$ cat src/rtl/count_seq_pkg.sv
// Shared types and defaults for the count sequencer and its closed-loop wrapper.
package count_seq_pkg;

    localparam int DEFAULT_N = 8;

    typedef enum logic [1:0] {
        IDLE = 2'd0,
        LOAD = 2'd1,
        RUN  = 2'd2,
        DONE = 2'd3
    } state_t;

endpackage

$ cat src/rtl/count_seq_top.sv
// Closed loop of sequencer and counter, with the count fed back to the sequencer.
module count_seq_top
    import count_seq_pkg::*;
#(
    parameter int N = DEFAULT_N
) (
    input  logic         clk,
    input  logic         rst_n,
    input  logic         start_i,
    input  logic         abort_i,
    input  logic [N-1:0] start_value_i,
    input  logic [N-1:0] target_value_i,
    output logic [N-1:0] count_o,
    output logic         busy_o,
    output logic         done_o
);

    logic         load;
    logic [N-1:0] load_value;
    logic         enable;
    logic         dec;

    count_sequencer #(.N(N)) u_seq (
        .clk            (clk),
        .rst_n          (rst_n),
        .start_i        (start_i),
        .abort_i        (abort_i),
        .start_value_i  (start_value_i),
        .target_value_i (target_value_i),
        .count_i        (count_o),
        .load_o         (load),
        .load_value_o   (load_value),
        .enable_o       (enable),
        .dec_o          (dec),
        .busy_o         (busy_o),
        .done_o         (done_o)
    );

    counter_nbit #(.N(N)) u_cnt (
        .clk          (clk),
        .rst_n        (rst_n),
        .load_i       (load),
        .load_value_i (load_value),
        .enable_i     (enable),
        .dec_i        (dec),
        .count_o      (count_o)
    );

endmodule

$ cat src/rtl/counter_nbit.sv
// Loadable modulo-2^N up/down counter; load has priority over enable.
module counter_nbit
    import count_seq_pkg::*;
#(
    parameter int N = DEFAULT_N
) (
    input  logic         clk,
    input  logic         rst_n,
    input  logic         load_i,
    input  logic [N-1:0] load_value_i,
    input  logic         enable_i,
    input  logic         dec_i,
    output logic [N-1:0] count_o
);

    logic [N-1:0] count_q;
    logic [N-1:0] count_d;

    always_comb begin
        count_d = count_q;
        if (load_i) begin
            count_d = load_value_i;
        end else if (enable_i) begin
            count_d = dec_i ? count_q - 1'b1 : count_q + 1'b1;
        end
    end

    always_ff @(posedge clk or negedge rst_n) begin
        if (!rst_n) begin
            count_q <= '0;
        end else begin
            count_q <= count_d;
        end
    end

    assign count_o = count_q;

endmodule

$ cat src/rtl/count_sequencer.sv
// Run controller: loads a counter with a start value and steers it toward a
// target, pulsing done on arrival; abort returns to idle without done.
module count_sequencer
    import count_seq_pkg::*;
#(
    parameter int N = DEFAULT_N
) (
    input  logic         clk,
    input  logic         rst_n,
    input  logic         start_i,
    input  logic         abort_i,
    input  logic [N-1:0] start_value_i,
    input  logic [N-1:0] target_value_i,
    input  logic [N-1:0] count_i,
    output logic         load_o,
    output logic [N-1:0] load_value_o,
    output logic         enable_o,
    output logic         dec_o,
    output logic         busy_o,
    output logic         done_o
);

    state_t       state_q, state_d;
    logic [N-1:0] start_q, start_d;
    logic [N-1:0] target_q, target_d;

    always_comb begin
        state_d      = state_q;
        start_d      = start_q;
        target_d     = target_q;
        load_o       = 1'b0;
        load_value_o = '0;
        enable_o     = 1'b0;
        dec_o        = 1'b0;
        busy_o       = 1'b0;
        done_o       = 1'b0;
        unique case (state_q)
            IDLE: begin
                if (start_i) begin
                    start_d  = start_value_i;
                    target_d = target_value_i;
                    state_d  = LOAD;
                end
            end
            LOAD: begin
                busy_o = 1'b1;
                // Abort suppresses the load so the counter keeps its value.
                if (abort_i) begin
                    state_d = IDLE;
                end else begin
                    load_o       = 1'b1;
                    load_value_o = start_q;
                    state_d      = RUN;
                end
            end
            RUN: begin
                busy_o = 1'b1;
                dec_o  = (count_i > target_q);
                if (abort_i) begin
                    state_d = IDLE;
                end else begin
                    enable_o = (count_i != target_q);
                    if (count_i == target_q) begin
                        state_d = DONE;
                    end
                end
            end
            DONE: begin
                busy_o  = 1'b1;
                done_o  = 1'b1;
                state_d = IDLE;
            end
            default: state_d = IDLE;
        endcase
    end

    always_ff @(posedge clk or negedge rst_n) begin
        if (!rst_n) begin
            state_q  <= IDLE;
            start_q  <= '0;
            target_q <= '0;
        end else begin
            state_q  <= state_d;
            start_q  <= start_d;
            target_q <= target_d;
        end
    end

endmodule

$ cat config.mk
export PLATFORM = ihp-sg13g2
export DESIGN_NAME = count_seq_top
export DESIGN_NICKNAME = d
export VERILOG_FILES = /design/src/rtl/count_seq_pkg.sv /design/src/rtl/count_seq_top.sv /design/src/rtl/counter_nbit.sv /design/src/rtl/count_sequencer.sv
export SDC_FILE = /design/constraint.sdc
export NUM_CORES = 1
export LEC_CHECK = 0
export BUFFER_PORTS_ARGS = -buffer_cell sg13g2_buf_2
export CORE_AREA = 25 25 96 99
export CTS_BUF_LIST = sg13g2_buf_2 sg13g2_buf_4 sg13g2_buf_8
export DETAILED_ROUTE_END_ITERATION = 10
export DIE_AREA = 0 0 121 124
export GPL_ROUTABILITY_DRIVEN = 1
export PLACE_DENSITY = 0.78
export SYNTH_ARGS = -nofsm -noshare
export SYNTH_HDL_FRONTEND = slang
export SYNTH_HIERARCHICAL = 1
export SYNTH_SLANG_ARGS = --single-unit
$ cat constraint.sdc
create_clock -name clk -period 2.2 [get_ports clk]
set_input_delay 0.11 -clock clk [delete_from_list [all_inputs] [get_ports clk]]
set_output_delay 0.11 -clock clk [all_outputs]
set_load 0.02 [all_outputs]
# Word-level counts from Yosys, hierarchy flattened
# Index checks and enable logic that the tools add are counted.
[classes]
addsub = 2
magnitude_cmp = 1
n_eq_ne = 7
muxes = 17
reduce_logical = 5
[ops]
columns = ["op", "n"]
rows = [
  ["8-bit 2-to-1 mux", 5],
  ["8-bit by 1-bit adder with 8-bit output (second input constant)", 1],
  ["8-bit equality test", 1],
  ["8-bit greater-than comparator", 1],
  ["2-bit 2-to-1 mux", 4],
  ["8-bit != test", 1],
  ["2-bit one-hot mux with 4 select lines", 1],
  ["8-bit by 1-bit subtractor with 8-bit output (second input constant)", 1],
  ["1-bit 2-to-1 mux", 7],
  ["2-bit equality test (second input constant)", 2],
  ["2-bit AND reduction", 2],
  ["3-bit by 2-bit != test with 1-bit output (second input constant)", 1],
  ["3-bit OR reduction", 1],
  ["2-bit by 1-bit equality test with 1-bit output (second input constant)", 1],
  ["2-bit zero test", 1],
  ["2-bit != test (second input constant)", 1],
  ["2-bit nonzero test", 1],
]
[totals]
ff_bits = 26
in_bits = 20
output_inout_bits = 10

# Longest topological paths before layout
# Gate-level depths: netlist of the first run.
[logic_depth]
depth_word = 5
ltp_mapped = 9

# Hierarchy
# The synthesis of the first run kept the hierarchy.
[by_module_without_submodules]
columns = ["mod", "instances", "cells_each", "area_each_um2"]
rows = [
  ["count_sequencer", 1, 85, 1681.9],
  ["counter_nbit", 1, 74, 1050.5],
]

# Least setup slack after synthesis of the first run
# OpenSTA, ideal clock, no wires.
[synth_path]
path_type = "register to register"
from = "register u_cnt.count_q[7] (netlist: u_cnt/count_o[7])"
to = "register u_cnt.count_q[4] (netlist: u_cnt/count_o[4])"
setup_ps = 121
arrival_ps = 1514
path_slack_ps = 565
stages_incl_launch_ff = 10
n_path_buf = 0
synth_period_minus_slack_ps = 1635
cell_sequence = "dfrbpq_1 > xor2_1 > nor4_2 > and4_1 > a221oi_1 > a221oi_1 > nor2b_2 > nand4_1 > a21o_1 > nand3_1"
[synth_via]
elab_chain_len = 5
[synth_lines]
columns = ["element", "line", "text"]
rows = [
  ["start: declaration", "counter_nbit.sv:16", "logic [N-1:0] count_q;"],
  ["start signal: assignment", "counter_nbit.sv:32", "count_q <= count_d;"],
  ["8-bit greater-than comparator", "count_sequencer.sv:58", "dec_o = (count_i > target_q);"],
  ["1-bit 2-to-1 mux", "count_sequencer.sv:37", "unique case (state_q)"],
  ["net dec", "count_seq_top.sv:21", "logic dec;"],
  ["8-bit 2-to-1 mux", "counter_nbit.sv:24", "count_d = dec_i ? count_q - 1'b1 : count_q + 1'b1;"],
  ["8-bit 2-to-1 mux", "counter_nbit.sv:23", "end else if (enable_i) begin"],
  ["8-bit 2-to-1 mux", "counter_nbit.sv:21", "if (load_i) begin"],
]
# The timed path passes the listed nets, and every way through them passes these cells. The select of a mux whose other input is x is not followed.
# A chain may end at the register's enable or synchronous reset.

# Worst setup path after layout of the first run
# Same ends and word-level chain as after synthesis.

==> summary.md, run 1 <==
| Metric | Value |
|---|---|
| CTS max path bufs | `2` |
| DRC viols | `0` |
| Cell Rows | `19` |
| DR pass1 iterations | `4` |
| Tapcells inserted | `0` |
| Die Ht | `124 um` |
| Hold depth | `2` |
| Netlist cell types | `31` |
| Cts bufs inserted | `5` |
| Reg clk slew, reported paths | `0.05 ns` |
| Crit path max fanout | `7` |
| Root Buffer | `buf_4` |
| Part of the Yosys area used for sequential elements | `0.4661` |
| Max stage delay cell, worst path | `dfrbpq_1` |
| Final period util | `0.8035` |
| Placed cells | `a little under 200` |
| Drt wl/cell | `24.56 um` |
| Leakage power | `approximately 140 nW` |
| Num ports | `30` |
| CTS sink cnt | `26` |
| Slew margin rel. | `0.8898` |
| Most common library cell in the layout ignoring fill and taps | `buf_2` |
| Max-fanout violation count | `0` |
| First-pass GRT wire length | `7.869 mm` |
| Worst VDD drop | `2.873 mV` |
| Worst hold path endpoint | `u_seq/state_q[1]$_DFFE_PN0P_` |
| Pwr dens | `around 440 nW/um2` |
| Register-to-register setup slack | `0.43 ns` |
| Multi-input gate area | `1357 um2` |
| Vias/cell | `6.366` |
| Synth Flop Type | `dfrbpq_1` |
| Port Buffers | `29` |
| Postcts setup bufs | `0` |
| Status | `complete, no violations` |
| Synthesis-to-layout area growth | `13.55%` |
| Max Freq | `565.7 MHz` |
| Synth Cell Area | `2732 um2` |
| Crit path largest cell delay | `0.24 ns` |
| H-tree Lvls | `2` |
| Actual slew at the worst max-slew pin | `0.2762 ns` |
| CTS tree | `done` |
| Hold_buf cts | `0` |
| Total congestion overflow | `0` |
| Most frequent cells in the layout | `buf_2, dfrbpq_1, mux2_1, nor2_1, and2_1` |
| Worst r2r src | `u_cnt/count_o[7]$_DFFE_PN0P_` |
| Reg2Reg Capture Point | `u_cnt/count_o[4]$_DFFE_PN0P_` |
| Clk_skew | `0.004709 ns` |
| Arr. time, crit path | `approximately 1.9 ns` |
| Crit path kind | `reg -> reg` |
| Non-filler cells, final | `about 200` |
| Cells along the critical path | `xor2_1 -> nor4_2 -> and4_1 -> a221oi_1 -> a221oi_1 -> nor2b_2 -> nand4_1 -> a21o_1 -> nand3_1` |
| #FFs+latches synth | `26` |
| Most frequent CP cell | `a221oi_1` |
| Drt total wl | `4.961 mm` |
| Initial antenna violation count | `0` |
| Setup TNS | `0 ns` |
| Overall routing resource usage | `0.04698` |
| WP buf/inv | `0` |
| Share of layout cells above drive strength 1 | `0.1980` |
| Post-route cell area | `between 3000 and 4000 um2` |
| Core area | `5068 um2` |
| Post-Synthesis Cells | `159` |
| Yosys warns | `5` |
| Avg Inst Size Synth | `17.19 um2` |
| Starting Density | `0.5392` |
| Crit-path leading delay family | `simple AND/OR/NAND/NOR gates` |
| Worst EP required | `2.28 ns` |
| Reg2reg path depth | `9` |
| Pin count of the biggest net entering global routing | `9` |
| Hold WC Path Type | `in -> reg` |
| Slew Limit Fails | `0` |
| Die Area | `15000 um2` |
| Final Setup Violations | `0` |
| RSZ-0062 raised after global routing | `no` |
| Dpl hpwl | `4.034 mm` |
| Die W | `about 120 um` |
| Startpoint types | `register` |
| Final hold vios | `0` |
| Max-cap violations | `0` |
| Reg area | `1274 um2` |
| Minimum clock period | `between 1.5 and 2 ns` |
| Worst Setup End Kind | `register` |
| Syn nets | `179` |
| Via count | `1286` |
| Ant. Diodes | `0` |
| Final GP Congestion | `between 0.5 and 0.6` |
| DRT iter0 DRCs | `a little over 60` |
| Number of filler instances in the final layout | `271` |
| Worst-skew pair later-pin latency | `0.19 ns` |
| Hold path start | `abort_i` |
| ANT nets after route | `0` |
| Vias in the first global route | `between 1000 and 1500` |
| Placed Area | `3019 um2` |
| Post_cts resized | `0` |
| # nets final | `222` |
[worst max-delay path by stage]
stage	depth (start not counted)	startpoint	endpoint
after floorplan	9	u_cnt/count_o[7]$_DFFE_PN0P_	u_cnt/count_o[4]$_DFFE_PN0P_
after global placement	9	u_cnt/count_o[7]$_DFFE_PN0P_	u_cnt/count_o[4]$_DFFE_PN0P_
after detailed placement	9	u_cnt/count_o[7]$_DFFE_PN0P_	u_cnt/count_o[4]$_DFFE_PN0P_
after CTS	9	u_cnt/count_o[7]$_DFFE_PN0P_	u_cnt/count_o[4]$_DFFE_PN0P_
after global routing	9	u_cnt/count_o[7]$_DFFE_PN0P_	u_cnt/count_o[4]$_DFFE_PN0P_
final	9	u_cnt/count_o[7]$_DFFE_PN0P_	u_cnt/count_o[4]$_DFFE_PN0P_
[cells by family (layout without fill, tap and decap cells)]
logic type      Yosys count  in the layout  synth area share
mux                      17             17            0.1142
flops                    26             26            0.4661
simple gates             78             78            0.2709
buf+inv                  12             55           0.03719
xor+xnor                  7              7           0.03719
compound gates           19             19           0.07434
[flip-flops by register name, summed over array words and instances (netlist names)]
signal and flops:
u_seq/target_q 8, u_cnt/count_o 8, u_seq/start_q 8, u_seq/state_q 2
[final cells by class]
cell class	count	share of cell area
Clock inverter	2	0.003509
Sequential cell	26	0.4105
Inverter	7	0.01228
Timing Repair Buffer	41	0.1129
Clock buffer	5	0.02339
Multi-Input combinational cell	121	0.4374
[metrics by stage]
stage	utilization	worst slack, ns	hold WS, ns	power [W]
6_report	0.6122	0.4323	0.04167	0.001357
5_1_grt	0.6122	0.2989	0.03467	0.001429
4_1_cts	0.6122	0.4445	0.03653	0.001369
3_5_place_dp	0.5958	0.4607	0.2437	0.001181
3_3_place_gp	0.5958	0.5355	0.2378	0.001168
2_1_floorplan	-	0.5652	0.1627	0.001073
[metal layers]
metal | wire length, um | GRT usage
Metal2 | 2553 | 0.1217
Metal3 | 2104 | 0.07106
Metal4 | 304 | 0
Metal5 | 0 | 0
[where the power goes]
part           switching, W  internal (W)
Sequential        0.0000703      0.000775
Combinational      0.000159      0.000165
Clock              0.000102     0.0000869
[synth_stat cells, types with 2 or more instances]
| master | instances | area [um2] |
|---|---|---|
| a21o_1 | 3 | 38.10 |
| nand4_1 | 9 | 97.98 |
| or2_1 | 5 | 45.36 |
| nand2_1 | 10 | 72.58 |
| nand2b_1 | 3 | 27.22 |
| dfrbpq_1 | 26 | 1274 |
| xnor2_1 | 2 | 29.03 |
| a22oi_1 | 2 | 21.70 |
| xor2_1 | 5 | 72.58 |
| nor3_1 | 2 | 18.14 |
| inv_1 | 7 | 38.10 |
| mux2_2 | 2 | 39.92 |
| nor2b_1 | 6 | 54.43 |
| a21oi_1 | 3 | 27.22 |
| nand3_1 | 5 | 45.36 |
| nand3b_1 | 2 | 25.40 |
| nor2b_2 | 3 | 38.10 |
| buf_2 | 2 | 18.14 |
| o21ai_1 | 8 | 72.58 |
| and4_1 | 3 | 43.55 |
| mux2_1 | 15 | 272.2 |
| nor2_1 | 13 | 94.35 |
| a221oi_1 | 3 | 43.55 |
| and2_1 | 13 | 117.9 |
Note: power is estimated with default switching activity, not from simulation.
==> inputs of run 2 (changes only) <==
ABC_AREA = 1   (was default)
CORE_AREA = 25 25 100 103   (was 25 25 96 99)
DIE_AREA = 0 0 125 128   (was 0 0 121 124)
PLACE_DENSITY = 0.76   (was 0.78)
clock period = 1.5 ns   (was 2.2 ns; I/O delays follow)
==> summary.md, run 2 <==
| Metric | Value |
|---|---|
| Status | `finished with violations` |
| Failing checks | `setup timing` |
| CTS sink cnt | `26 (unchanged)` |
| Dpl hpwl | `4.258 mm (+5.6%)` |
| Synthesis-to-layout area growth | `23.45%` |
| Slew Limit Fails | `0 (unchanged)` |
| Leakage power | `146.9 nW (+6.2%)` |
| Post-Synthesis Cells | `187 (+18%)` |
| Starting Density | `0.5061 (-0.03308)` |
| Max Freq | `602.2 MHz (+6.4%)` |
| Hold path start | `target_value_i[3]` |
| Die Ht | `128 um (+3.2%)` |
| Hold_buf cts | `0 (unchanged)` |
| Post-Place Worst Slack | `-0.09571 ns (-0.5564 ns)` |
| Die Area | `16000 um2 (+6.6%)` |
| Vias/cell | `5.296 (-17%)` |
| Core area | `5625 um2 (+11%)` |
| Share of layout cells above drive strength 1 | `0.2846 (+0.08662)` |
| Die W | `125 um (+3.3%)` |
| Minimum clock period | `1.661 ns (-0.1070 ns)` |
| Area share of the largest cell type after synthesis | `0.4475 (-0.01868)` |
| Syn nets | `207 (+16%)` |
| Initial antenna violation count | `0 (unchanged)` |
| Slew margin rel. | `0.9017 (+0.01182)` |
| RSZ-0062 raised after global routing | `yes` |
| Reg clk slew, reported paths | `0.05 ns (about the same)` |
| First-pass GRT wire length | `8.676 mm (+10%)` |
| Worst VDD drop | `5.681 mV (+98%)` |
| Total congestion overflow | `0 (unchanged)` |
| Hold depth | `3 (+1)` |
| Netlist cell types | `26 (-16%)` |
| Pwr dens | `848.8 nW/um2 (+94%)` |
| Crit-path leading delay family | `simple AND/OR/NAND/NOR gates` |
| Cts bufs inserted | `5 (unchanged)` |
| Crit path max fanout | `4 (-3)` |
| Final Setup Violations | `5 (+5)` |
| Most common library cell in the layout ignoring fill and taps | `buf_1` |
| Arr. time, crit path | `1.74 ns (-0.11 ns)` |
| Drt total wl | `5.332 mm (+7.5%)` |
| ANT nets after route | `0 (unchanged)` |
| Wl on Metal2 | `2.830 mm (+11%)` |
| Worst-skew pair later-pin latency | `0.20 ns (about the same)` |
| Worst setup margin | `-0.1607 ns (-0.5930 ns)` |
| Register-to-register setup slack | `-0.16 ns (-0.59 ns)` |
| Synth Cell Area | `2847 um2 (+4.2%)` |
| Final GP Congestion | `0.4883 (-5.3%)` |
| Max-fanout violation count | `0 (unchanged)` |
| Synth area leader | `dfrbpq_1` |
| Avg Inst Size Synth | `15.22 um2 (-11%)` |
| WP buf/inv | `1 (+1)` |
| Actual slew at the worst max-slew pin | `0.2466 ns (-0.02963 ns)` |
| Synth top cells by count | `dfrbpq_1, nand2_1, inv_1, nor2_1, nand2_2` |
| Clk_skew | `0.004028 ns (-0.0006804 ns)` |
| Number of filler instances in the final layout | `323 (+19%)` |
| WL Metal4 | `164 um (-46%)` |
| Crit path kind | `reg -> reg` |
| CTS max path bufs | `2 (unchanged)` |
| Cells along the critical path | `inv_2 -> nand2_2 -> nand2_2 -> nor2_2 -> nand2_2 -> nor3_2 -> nand2b_1 -> nor2_2 -> xnor2_1 -> nor2b_2 -> nand2_2 -> nand2_2 -> nand3_1 -> nand2_2 -> nand3_1 -> nand2_1 -> nand2_1 -> nand3_1 -> nand2_1` |
| Ant. Diodes | `0 (unchanged)` |
| Via count | `1414 (+10%)` |
| Num ports | `30 (unchanged)` |
| DR pass1 iterations | `4 (unchanged)` |
| Synth Flop Type | `dfrbpq_1` |
| Top cells by area, synth | `dfrbpq_1, mux2_1, nand2_1` |
| Crit path largest cell delay | `0.21 ns (-0.03 ns)` |
| Cell Rows | `20 (+1)` |
| H-tree Lvls | `2 (unchanged)` |
| DRT iter0 DRCs | `71 (+16%)` |
| Part of the Yosys area used for sequential elements | `0.4475 (-0.01868)` |
| #FFs+latches synth | `26 (unchanged)` |
| Hold WC Path Type | `in -> reg` |
| Final hold vios | `0 (unchanged)` |
| Tapcells inserted | `0 (unchanged)` |
| Drt wl/cell | `19.97 um (-19%)` |
| Vias in the first global route | `1467 (+18%)` |
| Placed Area | `3373 um2 (+12%)` |
| Worst EP required | `1.58 ns (-0.70 ns)` |
| Root Buffer | `buf_4` |
| Reg2Reg Capture Point | `u_cnt/count_o[7]$_DFFE_PN0P_` |
| Max stage delay cell, worst path | `dfrbpq_1` |
| Most frequent cells in the layout | `buf_1, buf_2, inv_1, nand2_1, dfrbpq_1` |
| Yosys warns | `5 (unchanged)` |
| Worst hold path endpoint | `u_seq/target_q[3]$_DFFE_PN0P_` |
| Reg2reg path depth | `19 (+10)` |
| CTS tree | `done` |
| # nets final | `287 (+29%)` |
| DRC viols | `0 (unchanged)` |
| Overall routing resource usage | `0.04900 (+0.002018)` |
| Port Buffers | `29 (unchanged)` |
| Metal3 WL | `2.337 mm (+11%)` |
| Pin count of the biggest net entering global routing | `9 (unchanged)` |
| Worst r2r src | `u_seq/target_q[5]$_DFFE_PN0P_` |
| Worst Setup End Kind | `register` |
| Most frequent CP cell | `nand2_2` |
| Final period util | `1.107 (+0.3036)` |
| Startpoint types | `register` |
| Post-route cell area | `3514 um2 (+13%)` |
| Max-cap violations | `0 (unchanged)` |
| Top-count cell post-synth | `dfrbpq_1` |
[run 2: changes by cell type after synthesis, sizes merged, moves of 8 or more]
cell,previous run,this run
a21oi,3,11
and2,13,2
inv,7,24
mux2,17,9
nand2,10,33
nand4,9,0
nor2,13,21
[run 2: cell type report]
| class | instances | area (um2) | area share |
|---|---|---|---|
| multi-input cells | 133 | 1372 | 0.3903 |
| flip-flops and latches | 26 | 1290 | 0.3671 |
| repair buffers | 77 | 624.2 | 0.1776 |
| inverters | 24 | 145.2 | 0.04130 |
| clock buffers | 5 | 72.58 | 0.02065 |
| clock inverters | 2 | 10.89 | 0.003098 |
[run 2: worst min-delay path: cells and delay by family]
kind	cells	cell delay [ns]
AO/OA/AOI/OAI	1	0.03
AND/OR/NAND/NOR	1	0.03
buffers and inverters	1	0.05
[run 2: report_power, final]
part	switching (W)	total, W	internal [W]
logic	0.000632	0.00119	0.000557
clock network	0.000141	0.000268	0.000127
registers	0.000132	0.00153	0.00139
total	0.000904	0.00298	0.00208
[run 2: worst max-delay path by stage]
stage | slack (ns) | startpoint | to | cells past startpoint
after floorplan | -0.07 | u_cnt/count_o[2]$_DFFE_PN0P_ | u_cnt/count_o[6]$_DFFE_PN0P_ | 15
after global placement | -0.07 | u_seq/target_q[5]$_DFFE_PN0P_ | u_cnt/count_o[4]$_DFFE_PN0P_ | 17
after detailed placement | -0.1 | u_seq/target_q[7]$_DFFE_PN0P_ | u_cnt/count_o[7]$_DFFE_PN0P_ | 19
after CTS | -0.13 | u_seq/target_q[2]$_DFFE_PN0P_ | u_cnt/count_o[7]$_DFFE_PN0P_ | 14
after global routing | -0.31 | u_seq/target_q[5]$_DFFE_PN0P_ | u_cnt/count_o[7]$_DFFE_PN0P_ | 20
final | -0.16 | u_seq/target_q[5]$_DFFE_PN0P_ | u_cnt/count_o[7]$_DFFE_PN0P_ | 19
[run 2: kinds of logic (layout without fill, tap and decap cells)]
kind of cell | Yosys count | in the layout | synth area share
simple gates | 81 | 81 | 0.2531
xor+xnor | 12 | 12 | 0.06119
flops | 26 | 26 | 0.4475
mux | 9 | 9 | 0.05737
buf+inv | 28 | 108 | 0.07585
compound gates | 31 | 31 | 0.1051
[run 2: metrics by stage]
stage               power [W]  hold slack [ns]  setup TNS (ns)  std cells    util
floorplan            0.002296           0.1720         -0.1141        187       -
global placement     0.002666           0.2503         -0.1819        255  0.5997
detailed placement   0.002702           0.2556         -0.2691        255  0.5997
CTS                  0.003010          0.05054         -0.5123        270  0.6255
global route         0.003196          0.05352          -1.411        267  0.6248
finish               0.002983          0.05658         -0.5464        267  0.6248
[run 2: repair_timing]
action                                  CTS  global route
pin swaps                                 5             4
setup buffers                             8             2
gates resized for setup                   2             4
hold endpoints to repair                  0             0
endpoints found under the setup margin    4             7
[run 2: layer usage]
| metal | global-route usage | share of wire | up-vias |
|---|---|---|---|
| Metal3 | 0.07866 | 0.44 | 28 |
| Metal1 | - | - | 780 |
| Metal4 | 0 | 0.031 | 0 |
| Metal5 | 0 | 0 | - |
| Metal2 | 0.1230 | 0.53 | 606 |
==> inputs of run 3 (changes only) <==
clock period = 1.4 ns   (was 1.5 ns; I/O delays follow)
==> summary.md, run 3 (synthesized netlist as in run 2, its figures left out) <==
| Metric | Value |
|---|---|
| Actual slew at the worst max-slew pin | `0.2846 ns (+0.03806 ns)` |
| Cts bufs inserted | `5 (unchanged)` |
| Design Power | `0.003267 W (+9.5%)` |
| Initial antenna violation count | `0 (unchanged)` |
| Worst hold path endpoint | `u_seq/target_q[3]$_DFFE_PN0P_` |
| Hold_ws | `0.05563 ns (-0.0009457 ns)` |
| Worst VDD drop | `9.990 mV (+76%)` |
| Share of layout cells above drive strength 1 | `0.2929 (+0.008213)` |
| Pin count of the biggest net entering global routing | `9 (unchanged)` |
| Num ports | `30 (unchanged)` |
| Clk_skew | `0.006830 ns (+0.002802 ns)` |
| Register-to-register setup slack | `-0.21 ns (-0.05 ns)` |
| Slew Limit Fails | `0 (unchanged)` |
| Hold depth | `3 (unchanged)` |
| Failing checks | `setup timing` |
| Dpl hpwl | `4.328 mm (+1.6%)` |
| Root Buffer | `buf_4` |
| ANT nets after route | `0 (unchanged)` |
| # nets final | `299 (+4.2%)` |
| Final hold vios | `0 (unchanged)` |
| DRT iter0 DRCs | `65 (-8.5%)` |
| Minimum clock period | `1.609 ns (-0.05169 ns)` |
| Number of filler instances in the final layout | `326 (+0.93%)` |
| Startpoint types | `register` |
| Status | `finished with violations` |
| Reg2reg path depth | `17 (-2)` |
| Placed cells | `263 (+3.1%)` |
| Port Buffers | `29 (unchanged)` |
| Crit path kind | `reg -> reg` |
| Worst-skew pair later-pin latency | `0.19 ns (about the same)` |
| CTS tree | `done` |
| Pwr dens | `902.7 nW/um2 (+6.4%)` |
| Max-cap violations | `0 (unchanged)` |
| Vias/cell | `5.114 (-3.4%)` |
| CTS sink cnt | `26 (unchanged)` |
| Slew margin rel. | `0.8865 (-0.01518)` |
| CTS max path bufs | `2 (unchanged)` |
| Crit path max fanout | `4 (unchanged)` |
| DR pass1 iterations | `4 (unchanged)` |
| Die W | `125 um (unchanged)` |
| RSZ-0062 raised after global routing | `yes` |
| Worst r2r src | `u_cnt/count_o[5]$_DFFE_PN0P_` |
| Ant. Diodes | `0 (unchanged)` |
| DRC viols | `0 (unchanged)` |
| Die Area | `16000 um2 (unchanged)` |
| Worst Setup End Kind | `register` |
| Drt wl/cell | `19.10 um (-4.3%)` |
| Total congestion overflow | `0 (unchanged)` |
| Most frequent cells in the layout | `buf_1, buf_2, inv_1, nand2_1` |
| H-tree Lvls | `2 (unchanged)` |
| Vias in the first global route | `1491 (+1.6%)` |
| Drt total wl | `5.349 mm (+0.32%)` |
| Reg clk slew, reported paths | `0.05 ns (about the same)` |
| First-pass GRT wire length | `8.791 mm (+1.3%)` |
| Synthesis-to-layout area growth | `27.15%` |
| Non-filler cells, final | `280 (+4.9%)` |
| Leakage power | `139.0 nW (-5.4%)` |
| Cell Rows | `20 (unchanged)` |
| Core area | `5625 um2 (unchanged)` |
| Hold_buf cts | `0 (unchanged)` |
| Tapcells inserted | `0 (unchanged)` |
| Reg2Reg Capture Point | `u_cnt/count_o[4]$_DFFE_PN0P_` |
| Max-fanout violation count | `0 (unchanged)` |
| Worst EP required | `1.47 ns (-0.11 ns)` |
| Worst setup margin | `-0.2090 ns (-0.04831 ns)` |
| Final GP Congestion | `0.4856 (-0.55%)` |
| Most common library cell in the layout ignoring fill and taps | `buf_1` |
| Die Ht | `128 um (unchanged)` |
| Via count | `1432 (+1.3%)` |
| Hold WC Path Type | `in -> reg` |
| Final period util | `1.149 (+0.04216)` |
| Overall routing resource usage | `0.04881 (-0.0001914)` |
| Final Setup Violations | `6 (+1)` |
| Arr. time, crit path | `1.68 ns (-0.06 ns)` |
| Hold path start | `target_value_i[3]` |
| Max Freq | `621.5 MHz (+3.2%)` |
| Starting Density | `0.5061 (unchanged)` |
-- run 3: layout make-up --
cell class / count / area (um2) / area share
Multi-Input combinational cell: 133 / 1381 / 0.3815
Sequential cell: 26 / 1292 / 0.3569
Timing Repair Buffer: 89 / 707.6 / 0.1955
Inverter: 24 / 147.0 / 0.04060
Clock buffer: 6 / 81.65 / 0.02256
Clock inverter: 2 / 10.89 / 0.003008
-- run 3: routing by layer --
| layer | wire length, um | GRT usage | share of wire |
|---|---|---|---|
| Metal5 | 0 | 0 | 0 |
| Metal2 | 2976 | 0.1257 | 0.56 |
| Metal4 | 52 | 0 | 0.0097 |
| Metal3 | 2319 | 0.07600 | 0.43 |
-- run 3: worst max-delay path, cell delays in order, from the launching register on --
cell	delay [ns]
dfrbpq_2	0.21
inv_1	0.04
nand2_2	0.04
nand2_2	0.04
nor2_2	0.08
nand2_2	0.08
nor3_2	0.10
nand2b_1	0.11
nor2_2	0.05
xnor2_1	0.13
nor2b_2	0.07
buf_2	0.09
a21oi_2	0.07
nor2_2	0.05
o21ai_1	0.05
nand2_1	0.08
xnor2_1	0.11
o21ai_1	0.09
-- run 3: stage by stage --
| step | setup WS, ns | util | TNS, ns | area [um2] |
|---|---|---|---|---|
| global placement | -0.1588 | 0.6094 | -0.6170 | 3427 |
| floorplan | -0.1686 | - | -0.4692 | 2863 |
| global route | -0.3628 | 0.6435 | -1.862 | 3620 |
| CTS | -0.2302 | 0.6374 | -1.233 | 3585 |
| detailed placement | -0.1999 | 0.6094 | -0.8078 | 3427 |
| finish | -0.2090 | 0.6435 | -0.8957 | 3620 |
-- run 3: where the power goes --
| group | internal, W | switching [W] |
|---|---|---|
| sequential | 0.00150 | 0.000131 |
| clock | 0.000150 | 0.000155 |
| combinational | 0.000638 | 0.000699 |
-- run 3: worst max path at each step --
stage	from	endpoint	slack (ns)	depth (start not counted)
2_1_floorplan	u_cnt/count_o[2]$_DFFE_PN0P_	u_cnt/count_o[6]$_DFFE_PN0P_	-0.17	15
3_3_place_gp	u_seq/target_q[5]$_DFFE_PN0P_	u_cnt/count_o[4]$_DFFE_PN0P_	-0.16	17
3_5_place_dp	u_seq/target_q[6]$_DFFE_PN0P_	u_cnt/count_o[4]$_DFFE_PN0P_	-0.20	17
4_1_cts	u_cnt/count_o[7]$_DFFE_PN0P_	u_cnt/count_o[6]$_DFFE_PN0P_	-0.23	18
5_1_grt	u_cnt/count_o[7]$_DFFE_PN0P_	u_cnt/count_o[4]$_DFFE_PN0P_	-0.36	17
6_report	u_cnt/count_o[5]$_DFFE_PN0P_	u_cnt/count_o[4]$_DFFE_PN0P_	-0.21	17
-- run 3: repair_timing --
action	CTS	global route
resized for setup	5	7
setup buffers	7	9
setup endpoints to repair	6	7
pin swaps	3	10
